**config.mk**
```make
export PLATFORM = asap7
export DESIGN_NAME = updown_mod_counter
export DESIGN_NICKNAME = d
export VERILOG_FILES = /design/src/rtl/updown_mod_counter.sv
export SDC_FILE = /design/constraint.sdc
export NUM_CORES = 1
export LEC_CHECK = 0
export ABC_AREA = 1
export BUFFER_PORTS_ARGS = -buffer_cell BUFx2_ASAP7_75t_R
export CAP_MARGIN = 0
export CORE_MARGIN = 1
export CORE_UTILIZATION = 55
export CORNER = TC
export CTS_CLUSTER_SIZE = 12
export DETAILED_ROUTE_END_ITERATION = 6
export PLACE_DENSITY = 0.83
export SETUP_SLACK_MARGIN = 30.0
export SYNTH_ARGS = -nofsm -noshare
export SYNTH_HDL_FRONTEND = slang
export SYNTH_SLANG_ARGS = --single-unit
```
**constraint.sdc**
```tcl
# times in ps, capacitances in fF
create_clock -name Clock -period 459 [get_ports Clock]
set_clock_uncertainty 5 [all_clocks]
set_input_delay 22.95 -clock Clock [delete_from_list [all_inputs] [get_ports Clock]]
set_output_delay 22.95 -clock Clock [all_outputs]
set_load 2 [all_outputs]
```
**src/rtl/updown_mod_counter.sv**
```systemverilog
// Parametrised up/down counter over the range 0..limit with synchronous load,
// count enable, wrap or saturate at the range boundary, a registered boundary
// pulse and a sticky overflow flag.
module updown_mod_counter #(
    parameter int WIDTH = 8
) (
    input  logic             Clock,
    input  logic             Resetn,
    input  logic             en,
    input  logic             up,
    input  logic             load,
    input  logic [WIDTH-1:0] din,
    input  logic [WIDTH-1:0] limit,
    input  logic             sat,
    input  logic             clr_ovf,
    output logic [WIDTH-1:0] Q,
    output logic             bnd,
    output logic             ovf
);

    logic [WIDTH-1:0] q_next;
    logic             bnd_next;
    logic             ovf_next;
    logic             at_top;
    logic             at_bottom;

    // Boundary detection is done on the current value before any add or
    // subtract, so the arithmetic never needs a carry bit. A count left above
    // a lowered limit counts as being at the top.
    assign at_top    = (Q >= limit);
    assign at_bottom = (Q == '0);

    // Next-state selection: load beats enable, enable beats hold.
    always_comb begin
        q_next   = Q;
        bnd_next = 1'b0;
        if (load) begin
            q_next = (din > limit) ? limit : din;
        end else if (en) begin
            if (up) begin
                if (at_top) begin
                    bnd_next = 1'b1;
                    q_next   = sat ? limit : '0;
                end else begin
                    q_next = Q + 1'b1;
                end
            end else begin
                if (at_bottom) begin
                    bnd_next = 1'b1;
                    q_next   = sat ? '0 : limit;
                end else begin
                    q_next = Q - 1'b1;
                end
            end
        end
        // A boundary in the same cycle as a clear keeps the flag set.
        if (bnd_next) begin
            ovf_next = 1'b1;
        end else if (clr_ovf) begin
            ovf_next = 1'b0;
        end else begin
            ovf_next = ovf;
        end
    end

    // Output registers; reset clears count, pulse and sticky flag at once.
    always_ff @(posedge Clock or negedge Resetn) begin
        if (!Resetn) begin
            Q   <= '0;
            bnd <= 1'b0;
            ovf <= 1'b0;
        end else begin
            Q   <= q_next;
            bnd <= bnd_next;
            ovf <= ovf_next;
        end
    end

endmodule

```
==> results of run 1 <==
cells in the mapped netlist:
cell and count:
NAND2x2_ASAP7_75t_R 10, NOR3x1_ASAP7_75t_R 2, OR3x1_ASAP7_75t_R 4, INVx2_ASAP7_75t_R 6
BUFx4f_ASAP7_75t_R 4, DFFASRHQNx1_ASAP7_75t_R 10, AND2x2_ASAP7_75t_R 9, XOR2x1_ASAP7_75t_R 5
OAI22x1_ASAP7_75t_R 1, AOI21x1_ASAP7_75t_R 33, TIEHIx1_ASAP7_75t_R 1, XNOR2x2_ASAP7_75t_R 2
XOR2x2_ASAP7_75t_R 12, BUFx2_ASAP7_75t_R 4, AND3x1_ASAP7_75t_R 3, BUFx3_ASAP7_75t_R 5
NAND2x1_ASAP7_75t_R 39, OAI21x1_ASAP7_75t_R 27, NAND3x1_ASAP7_75t_R 11, NOR2x2_ASAP7_75t_R 3
NOR2x1_ASAP7_75t_R 37, INVx1_ASAP7_75t_R 33, BUFx6f_ASAP7_75t_R 4, AO21x1_ASAP7_75t_R 4
OA21x2_ASAP7_75t_R 6
kinds of logic after synthesis:
group,count (synthesis),share of synthesized area
other,1,0.00143
buffers and inverters,56,0.117
and+or+nand+nor,118,0.392
xor gates and xnor gates,19,0.102
AOI/OAI and AO/OA,71,0.264
DFF,10,0.124
layer usage:
| layer | global-route usage | routed length [um] | up-vias | part of all wire |
|---|---|---|---|---|
| M7 | 0 | 0 | - | 0 |
| M6 | 0 | 0 | 0 | 0 |
| M5 | 0.0295 | 21 | 0 | 0.036 |
| M4 | 0.0120 | 42 | 17 | 0.073 |
| M3 | 0.186 | 304 | 94 | 0.53 |
| M2 | 0.187 | 207 | 1199 | 0.36 |
| M1 | - | - | 904 | - |
report_power, final:
group / leakage (nW) / internal (mW) / switching [mW] / total [mW]
registers: 1.70 / 0.0253 / 0.0125 / 0.0378
clock network: 0.443 / 0.0139 / 0.00941 / 0.0233
logic: 20.0 / 0.0429 / 0.0634 / 0.106
total: 22.2 / 0.0821 / 0.0853 / 0.167
per-stage QoR:
stage	utilization	instances	area (um^2)
2_1_floorplan	-	284	31.1
3_3_place_gp	0.615	353	33.2
3_5_place_dp	0.615	353	33.2
4_1_cts	0.628	361	33.9
5_1_grt	0.628	361	33.9
6_report	0.628	361	33.9
registers in the layout, indices dropped and copies added, names as in the netlist:
name and count:
Q 8, bnd 1, ovf 1
what timing repair did:
item | in CTS | in global routing
gates resized for setup | 0 | 0
setup buffers | 0 | 0
hold endpoints to repair | 11 | 0
hold buffers | 4 | 0
worst reg2reg max path: cells and delay by family (launching register included):
kind / cells / stage delay [ps]
compound gates: 1 / 20
simple gates: 8 / 204
flops: 1 / 97
area by class of cell:
class,count,area [um^2],area share
Inverter,39,1.79,0.0529
Timing Repair Buffer,36,2.62,0.0775
Tap cell,54,1.57,0.0465
Multi-Input combinational cell,208,23.3,0.687
Clock buffer,4,0.394,0.0116
Tie cell,10,0.437,0.0129
Sequential cell,10,3.79,0.112
cells in the final DEF (no fill, tap or decap):
cell	n
OA21x2_ASAP7_75t_R	6
INVx1_ASAP7_75t_R	33
OAI22x1_ASAP7_75t_R	1
NOR2x1_ASAP7_75t_R	37
OR3x1_ASAP7_75t_R	4
TIEHIx1_ASAP7_75t_R	10
NOR3x1_ASAP7_75t_R	2
NOR2x2_ASAP7_75t_R	3
XNOR2x2_ASAP7_75t_R	2
BUFx2_ASAP7_75t_R	39
DFFASRHQNx1_ASAP7_75t_R	10
AOI21x1_ASAP7_75t_R	33
XOR2x2_ASAP7_75t_R	12
XOR2x1_ASAP7_75t_R	5
INVx2_ASAP7_75t_R	6
NAND2x1_ASAP7_75t_R	39
NAND2x2_ASAP7_75t_R	10
OAI21x1_ASAP7_75t_R	27
NAND3x1_ASAP7_75t_R	11
AO21x1_ASAP7_75t_R	4
AND2x2_ASAP7_75t_R	9
BUFx8_ASAP7_75t_R	1
AND3x1_ASAP7_75t_R	3
how the worst max path moves through the flow:
| stage | endpoint | startpoint | slack [ps] | cells past startpoint |
|---|---|---|---|---|
| 3_5_place_dp | Q[4] | Q[1] | 119 | 9 |
| 6_report | Q[4] | Q[1] | 116 | 9 |
| 4_1_cts | Q[4] | Q[1] | 117 | 9 |
| 2_1_floorplan | Q[3] | Q[4] | 174 | 10 |
| 3_3_place_gp | Q[4] | Q[1] | 122 | 9 |
| 5_1_grt | Q[3] | Q[1] | 108 | 9 |
==> results summary, run 1 <==
The peak per-stage delay on the critical path came out at 97 ps. The final number of max-transition violations came out at 0. The worst-case hold slack is 5.46 ps. The share of layout cells above drive strength 1 is 0.287. The die boundary height is 9.47 um. The number of H-tree branching levels is 1.

The total inserted antenna cells is 0. Routability-driven placement finished with a final weighted congestion of 0.533. The routed wire length per instance is 1.60 um. The worst setup path is launched from a register. In this run the remaining antenna-violating nets after routing total 0. After legalization and detailed placement, the total HPWL measured 485 um. The total congestion overflow after global routing is 0. The Yosys warning count came out at 1. The pin slew with the least headroom to its limit is 117 ps. The area added between synthesis and finish is 10.5%. The effective utilization at floorplan came out at 0.569.

The startpoint identified for the worst register-to-register timing path is Q[1]. The net count of the finished layout is 331. The per-instance average area after synthesis came out at 0.111 um^2. The minimum setup slack among reg-to-reg paths is 116 ps. The via density per instance is 6.13. The buffers plus inverters on the worst setup path came out at 0. The maximum root-to-sink buffer count came out at 2.

The detailed-route via count is 2,214. Setup repair after global routing left no endpoint under its margin. The biggest fanout along the worst timing path came out at 7. The summed instance area of the synthesized netlist is 30.7 um^2. The number of cells produced by synthesis is 275. The via count of the first global-routing pass was 2,169. The number of filler instances in the final layout is 319.

The iteration count of the initial detailed-routing pass is 2. The clock net in this run drives a total of 10 sinks. The post-synthesis sequential area ratio is 0.124.

Input and output buffers added on the ports amount to 32. The worst setup path is captured at a register. The number of violations of the max-capacitance limit came out at 0. TritonCTS built the clock tree. The flop and latch count out of synthesis came out at 10. The final layout contains routed wiring with a total length of 576 um. The remaining routing DRC violations is 0. The die covers 89.6 um^2. The tree is rooted in a BUFx2_ASAP7_75t_R.

The floorplan step set the die width to 9.47 um. The setup TNS came out at 0 ps. After synthesis, the cell types taking the most area are AOI21x1_ASAP7_75t_R 13%, DFFASRHQNx1_ASAP7_75t_R 12%, NAND2x1_ASAP7_75t_R 11%. The destination of the worst register-to-register timing path is Q[4]. The standby leakage power is 22.2 nW.

The depth of the worst register-to-register path came out at 9. The required time of the critical path came out at 477 ps. The count of final hold-check violations is 0. For this run, the top clock speed supported by timing is 2.92 GHz. The minimum period implied by the final worst setup slack is 343 ps. The master of the slowest instance on the critical path is DFFASRHQNx1_ASAP7_75t_R. The number of distinct library cells after synthesis came out at 25.

By startpoint and endpoint, the worst setup path is classified as register to register. The clock slew at the register clock pins of the worst setup and hold paths came out at 21 ps. The wire length of the first global-routing pass is 981 um. The power density of the placed cells is 4940 nW/um^2. The share of Yosys cell area claimed by the top area cell type is 0.126.

The final number of setup-violating endpoints is 0. The min-delay analysis places its worst path in the category input pin to async pin. Walking the worst path, the cells encountered are NAND2x2, NOR2x2, NAND3x1, NOR2x1, NAND2x2, OAI21x1, NAND2x1, NAND2x1, NAND2x2.

The placement row count came out at 27. Among cell families on the critical path, the largest total delay comes from simple AND/OR/NAND/NOR gates. The final period utilization is 0.747. For the worst setup path, the data arrival time is 361 ps. The worst supply voltage drop on vdd is 1.19 mV. The run finished with clean final reports. The total area inside the core boundary comes to 53.9 um^2.

The later-pin clock latency in the skew report came out at 40 ps. The maximum number of pins on one net before global-route repair came out at 14. The number of top-level pins is 33. The DRC marker count from the first detailed-route iteration came out at 15.

The overall power of the completed layout is 0.167 mW. The library cell with the largest summed area after synthesis is AOI21x1_ASAP7_75t_R. The number of clock buffers added by TritonCTS is 3. The overall routing resource usage is 0.0861.

The worst setup timing slack at the placement stage came out at 119 ps. Counting stages on the worst path, the most repeated cell is NAND2x2_ASAP7_75t_R. The worst pin sits at a relative slew slack of 0.634. The final worst slack is 116 ps.
(Power assumes the default switching activity.)
==> run 2: changes to the inputs <==
==> constraint.sdc (replaced) <==
# times in ps, capacitances in fF
create_clock -name Clock -period 316 [get_ports Clock]
set_clock_uncertainty 5 [all_clocks]
set_input_delay 15.8 -clock Clock [delete_from_list [all_inputs] [get_ports Clock]]
set_output_delay 15.8 -clock Clock [all_outputs]
set_load 2 [all_outputs]
==> results summary, run 2 (same netlist as run 1, synthesis figures left out) <==
The placement row count is 27 (unchanged). The number of clock sinks is 10 (unchanged). The biggest fanout along the worst timing path is 6 (was 7). Registers with the most flip-flops: Q x8, bnd x1, ovf x1 (unchanged). The flip-flop count of the largest register, all copies and words added came out at 8 (unchanged). The wire length on M2 was 216 um (was 207 um).

The net count of the finished layout came to 367 (was 331). The area added between synthesis and finish is 22.4% (was 10.5%). The width of the die is 9.47 um (unchanged). The wire length of the first global-routing pass came to 995 um (was 981 um). The iteration count of the initial detailed-routing pass is 2 (unchanged). The via density per instance came to 6.06 (was 6.13).

The data arrival time of the worst path came out at 311 ps (was 361 ps). The pin slew with the least headroom to its limit is 115 ps (was 117 ps). The worst max-slew margin expressed relative to the limit is 0.639 (was 0.634). The final period utilization came out at 0.923 (was 0.747). The depth of the worst register-to-register path came out at 10 (was 9). The count of final hold-check violations came to 0 (unchanged). The destination of the worst register-to-register timing path is Q[5] (was Q[4]). The detailed-route via count came out at 2,407 (was 2,214).

The overall power of the completed layout is 0.284 mW (was 0.167 mW). The standby leakage power was 27.0 nW (was 22.2 nW). The detailed-routed wire length on M3 is 313 um (was 304 um). The overall routing resource usage was 0.0877 (was 0.0861). The clock buffer count from CTS is 3 (unchanged). For hold timing, the worst endpoint is ovf. The area of the core region was 53.9 um^2 (unchanged). The required time of the critical path is 336 ps (was 477 ps). The clock root buffer is BUFx2_ASAP7_75t_R (unchanged). The remaining routing DRC violations is 0 (unchanged). The maximum root-to-sink buffer count is 2 (unchanged). The effective utilization at floorplan came to 0.569 (unchanged). The number of top-level pins is 33 (unchanged). The share of layout cells above drive strength 1 is 0.376 (was 0.287).

Unrepaired setup endpoints after global routing: true (was false). The final number of max-transition violations is 0 (unchanged). Most frequent cells in the layout: 40 x BUFx2_ASAP7_75t_R, 36 x NAND2x1_ASAP7_75t_R, 35 x NOR2x1_ASAP7_75t_R, 33 x INVx1_ASAP7_75t_R, 33 x AOI21x1_ASAP7_75t_R (was 39 x NAND2x1_ASAP7_75t_R, 39 x BUFx2_ASAP7_75t_R, 37 x NOR2x1_ASAP7_75t_R, 33 x INVx1_ASAP7_75t_R, 33 x AOI21x1_ASAP7_75t_R). The minimum period implied by the final worst setup slack is 292 ps (was 343 ps). The total length of routed wires came to 617 um (was 576 um). The later-pin clock latency in the skew report came to 41 ps (was 40 ps). The clock slew at the register clock pins of the worst setup and hold paths came out at 23 ps (was 21 ps).

The floorplan die area is 89.6 um^2 (unchanged). The routed wire length per instance came out at 1.55 um (was 1.60 um). The final number of setup-violating endpoints came out at 0 (unchanged).

The most flop-heavy register is Q (unchanged). The number of routed nets with antenna violations came out at 0 (unchanged). The total congestion overflow after global routing is 0 (unchanged). The worst hold path class was input pin to register (was input pin to async pin). The die boundary height came out at 9.47 um (unchanged). The maximum number of pins on one net before global-route repair came out at 14 (unchanged). The startpoint of the most critical register-to-register path is Q[2] (was Q[1]). The launch instance of the worst min-delay path is clr_ovf. The setup TNS is 0 ps (unchanged).

The DRC marker count from the first detailed-route iteration is 16 (was 15). The routability congestion estimate from global placement came to 0.524 (was 0.533). The via count of the first global-routing pass came to 2,212 (was 2,169). The clock tree from TritonCTS is done (unchanged).

The worst supply voltage drop on vdd is 1.84 mV (was 1.19 mV). Outcome: completed (unchanged). The highest signal layer in the routed design was M5 (unchanged). The number of violations of the max-capacitance limit came out at 0 (unchanged). The power density of the placed cells is 7570 nW/um^2 (was 4940 nW/um^2). The achievable clock frequency is 3.43 GHz (was 2.92 GHz). The startpoint type of the worst setup path is a register (unchanged). The detailed placer's ending HPWL came out at 483 um (was 485 um). The sum of M4 wire segment lengths after detailed routing is 66 um (was 42 um). Leaving out fill and tap cells, the most frequent cell in the layout is BUFx2_ASAP7_75t_R. The kind of end point of the critical path is a register (unchanged). The total inserted antenna cells was 0 (unchanged). The worst hold path stage count is 4. The type of the worst setup path was register to register (unchanged).

The count of buffers inserted at the top-level ports is 32 (unchanged). The minimum setup slack among reg-to-reg paths is 24 ps (was 116 ps). The number of H-tree branching levels was 1 (unchanged).
## run 2: cell types whose count changed in the layout (fill, tap and decap cells not counted), moves of 2 or more
cell                 change
BUFx3_ASAP7_75t_R       +31
NAND2x2_ASAP7_75t_R      +3
NAND2x1_ASAP7_75t_R      -3
BUFx6f_ASAP7_75t_R       +4
NOR2x1_ASAP7_75t_R       -2
NOR2x2_ASAP7_75t_R       +2
## run 2: power breakdown
group	switching [mW]	internal [mW]	leakage (nW)
Clock	0.0146	0.0202	0.443
Sequential	0.00486	0.0366	1.70
Combinational	0.116	0.0918	24.9
## run 2: cell type report
type	count	area (um^2)
Multi-Input combinational cell	208	23.5
Inverter	39	1.79
Sequential cell	10	3.79
Clock buffer	4	0.394
Fill cell	284	16.4
Tie cell	10	0.437
Tap cell	54	1.57
Timing Repair Buffer	72	5.99
## run 2: worst max path at each step
stage | from | cells past startpoint | end
2_1_floorplan | Q[4] | 10 | Q[3]
3_3_place_gp | Q[5] | 8 | Q[1]
3_5_place_dp | Q[5] | 8 | Q[1]
4_1_cts | Q[2] | 10 | Q[5]
5_1_grt | Q[2] | 10 | Q[3]
6_report | Q[2] | 10 | Q[5]
## run 2: what timing repair did
action                                 in CTS  in global routing
pin swaps                                  12                 12
resized for setup                           3                  6
endpoints found under the hold margin      11                  0
setup endpoints to repair                   8                  8
hold buffers                                5                  0
cloned                                      0                  0
setup buffers                              12                 13
## run 2: worst max-delay path: stages, from the launching register on
cell	delay, ps
DFFASRHQNx1_ASAP7_75t_R	69
BUFx3_ASAP7_75t_R	30
NAND2x2_ASAP7_75t_R	18
NOR2x2_ASAP7_75t_R	15
NAND3x1_ASAP7_75t_R	20
NOR2x1_ASAP7_75t_R	25
NAND2x2_ASAP7_75t_R	29
AOI21x1_ASAP7_75t_R	16
OAI21x1_ASAP7_75t_R	15
NAND2x1_ASAP7_75t_R	16
NAND2x2_ASAP7_75t_R	14
## run 2: metal layers
layer  GRT usage  vias up
M6             0        0
M3         0.177      127
M1             -      976
M7             0        -
M2         0.204     1287
M4        0.0139       17
M5        0.0290        0
## run 2: per-stage QoR
stage	setup slack, ps	util	cells	instance area [um^2]	hold slack, ps
floorplan	31.2	-	284	31.1	-10.4
global placement	8.72	0.634	363	34.2	14.8
detailed placement	6.19	0.634	363	34.2	15.0
CTS	25.5	0.670	384	36.1	6.59
global route	14.8	0.696	397	37.5	6.31
finish	24.4	0.696	397	37.5	6.99
==> run 3: changes to the inputs <==
--- a/config.mk
+++ b/config.mk
@@ -14,6 +14,7 @@
 export CTS_CLUSTER_SIZE = 12
 export DETAILED_ROUTE_END_ITERATION = 6
 export PLACE_DENSITY = 0.83
+export REMOVE_ABC_BUFFERS = 1
 export SETUP_SLACK_MARGIN = 30.0
 export SYNTH_ARGS = -nofsm -noshare
 export SYNTH_HDL_FRONTEND = slang
==> results summary, run 3 (same netlist as run 1, synthesis figures left out) <==
Outcome: completed (unchanged). The biggest fanout along the worst timing path is 8 (was 6). The total congestion overflow after global routing came out at 0 (unchanged). The detailed placer's ending HPWL came out at 500 um (was 483 um). The worst supply voltage drop on vdd came out at 1.43 mV (was 1.84 mV). The clock buffer count from CTS is 3 (unchanged). The DRC marker count from the first detailed-route iteration came to 27 (was 16).

The total length of routed wires came out at 642 um (was 617 um). The type of the worst setup path is register to register (unchanged). The effective utilization at floorplan is 0.569 (unchanged). The via density per instance came out at 6.11 (was 6.06).

The final number of setup-violating endpoints came out at 0 (unchanged). The share of layout cells above drive strength 1 came out at 0.383 (was 0.376). The die boundary height is 9.47 um (unchanged).

The post-route non-filler standard cell count came to 393 (was 397). The power density of the placed cells is 7520 nW/um^2 (was 7570 nW/um^2). The total inserted antenna cells was 0 (unchanged).

The destination of the worst register-to-register timing path is Q[5] (unchanged). The worst hold path stage count came to 4 (unchanged). The flip-flop count of the largest register, all copies and words added came out at 8 (unchanged). The routed wire length per instance came out at 1.63 um (was 1.55 um). The floorplan die area came out at 89.6 um^2 (unchanged).

The minimum period implied by the final worst setup slack was 292 ps (about the same). The startpoint type of the worst setup path is a register (unchanged). The placement row count came out at 27 (unchanged). The worst hold path class is input pin to register (unchanged).

The maximum number of pins on one net before global-route repair is 14 (unchanged). The iteration count of the initial detailed-routing pass came out at 3 (was 2). The standby leakage power is 27.3 nW (was 27.0 nW).

Most frequent cells in the layout: 40 x BUFx2_ASAP7_75t_R, 34 x NAND2x1_ASAP7_75t_R, 33 x INVx1_ASAP7_75t_R, 33 x NOR2x1_ASAP7_75t_R, 33 x AOI21x1_ASAP7_75t_R (was 40 x BUFx2_ASAP7_75t_R, 36 x NAND2x1_ASAP7_75t_R, 35 x NOR2x1_ASAP7_75t_R, 33 x INVx1_ASAP7_75t_R, 33 x AOI21x1_ASAP7_75t_R). The routability congestion estimate from global placement came out at 0.562 (was 0.524). Unrepaired setup endpoints after global routing: true (unchanged). The depth of the worst register-to-register path was 11 (was 10). The launch instance of the worst min-delay path is clr_ovf (unchanged).

The count of buffers inserted at the top-level ports is 32 (unchanged). The number of H-tree branching levels is 1 (unchanged). The setup TNS is 0 ps (unchanged). The worst max-slew margin expressed relative to the limit came out at 0.639 (about the same). The pin slew with the least headroom to its limit is 116 ps (was 115 ps). The maximum root-to-sink buffer count came out at 2 (unchanged). The most flop-heavy register is Q (unchanged). The width of the die came out at 9.47 um (unchanged). The count of final hold-check violations came out at 0 (unchanged). The startpoint of the most critical register-to-register path is Q[4] (was Q[2]). The number of clock sinks is 10 (unchanged). The number of violations of the max-capacitance limit is 0 (unchanged). The net count of the finished layout is 363 (was 367). The number of top-level pins came out at 33 (unchanged). The total placed cells including tap cells was 363 (unchanged). The remaining routing DRC violations came out at 0 (unchanged).

The clock root buffer was BUFx2_ASAP7_75t_R (unchanged). The required time of the critical path is 336 ps (about the same). The via count of the first global-routing pass is 2,389 (was 2,212). The data arrival time of the worst path is 312 ps (was 311 ps).

The overall routing resource usage came out at 0.0927 (was 0.0877). The clock tree from TritonCTS is done (unchanged). The final number of max-transition violations came out at 0 (unchanged). The area of the core region came to 53.9 um^2 (unchanged). The number of routed nets with antenna violations is 0 (unchanged). The area added between synthesis and finish came out at 22.7% (was 22.4%). The later-pin clock latency in the skew report came out at 41 ps (about the same). The worst hold path endpoint is ovf (unchanged). The kind of end point of the critical path is a register (unchanged).

The final period utilization is 0.925 (was 0.923). Registers with the most flip-flops: Q x8, bnd x1, ovf x1 (unchanged). The detailed-route via count was 2,402 (was 2,407).

The overall power of the completed layout is 0.283 mW (was 0.284 mW). The wire length of the first global-routing pass was 1060 um (was 995 um). The most frequent standard cell in the layout excluding fill and tap cells was BUFx2_ASAP7_75t_R (unchanged). The achievable clock frequency is 3.42 GHz (was 3.43 GHz). The minimum setup slack among reg-to-reg paths came out at 24 ps (about the same).

The clock slew at the register clock pins of the worst setup and hold paths came out at 23 ps (about the same).
==> run 3: per-stage QoR <==
| stage | utilization | hold slack (ps) | setup WS [ps] | instance area [um^2] |
|---|---|---|---|---|
| global route | 0.698 | 5.83 | 16.1 | 37.6 |
| finish | 0.698 | 6.32 | 23.7 | 37.6 |
| global placement | 0.633 | 14.6 | 14.5 | 34.1 |
| floorplan | - | -10.4 | 3.96 | 29.3 |
| CTS | 0.677 | 6.41 | 24.6 | 36.5 |
| detailed placement | 0.633 | 14.7 | 11.8 | 34.1 |
==> run 3: final cells by class <==
type | count | area, um^2
Clock buffer | 4 | 0.394
Fill cell | 295 | 16.3
Inverter | 39 | 1.79
Multi-Input combinational cell | 208 | 23.9
Sequential cell | 10 | 3.79
Tap cell | 54 | 1.57
Tie cell | 10 | 0.437
Timing Repair Buffer | 68 | 5.73
==> run 3: how the worst max path moves through the flow <==
stage / cells past startpoint / from / to / slack (ps)
floorplan: 9 / Q[1] / Q[4] / 4
global placement: 8 / Q[5] / Q[1] / 15
detailed placement: 8 / Q[5] / Q[1] / 12
CTS: 10 / Q[2] / bnd / 25
global route: 11 / Q[4] / Q[5] / 16
finish: 11 / Q[4] / Q[5] / 24
==> run 3: routing by layer <==
layer	vias to the layer above	GRT usage	share of wire	wire length [um]
M1	967	-	-	-
M2	1278	0.203	0.34	218
M3	131	0.197	0.52	334
M4	26	0.0236	0.11	68
M5	0	0.0222	0.033	21
M6	0	0	0	0
M7	-	0	0	0
==> run 3: critical path, stage by stage, from the launching register on <==
cell and delay, ps:
DFFASRHQNx1_ASAP7_75t_R 71, BUFx3_ASAP7_75t_R 33, NOR2x1_ASAP7_75t_R 14, OAI21x1_ASAP7_75t_R 14, INVx1_ASAP7_75t_R 14, AOI21x1_ASAP7_75t_R 17
OAI21x1_ASAP7_75t_R 15, BUFx6f_ASAP7_75t_R 27, AOI21x1_ASAP7_75t_R 15, AOI21x1_ASAP7_75t_R 18, NAND2x1_ASAP7_75t_R 17, NAND2x2_ASAP7_75t_R 15
==> run 3: where the power goes <==
| part | switching [mW] | internal [mW] | total (mW) |
|---|---|---|---|
| combinational | 0.119 | 0.0889 | 0.208 |
| sequential | 0.00418 | 0.0366 | 0.0408 |
| clock | 0.0142 | 0.0202 | 0.0345 |
| total | 0.137 | 0.146 | 0.283 |
==> run 3: timing repair <==
action                                  in CTS  in global routing
cloned                                       0                  0
resized for setup                            5                  8
setup buffers                               13                  8
hold buffers                                 5                  0
endpoints found under the hold margin       11                  0
endpoints found under the setup margin       8                 10
pin swaps                                   11                 18
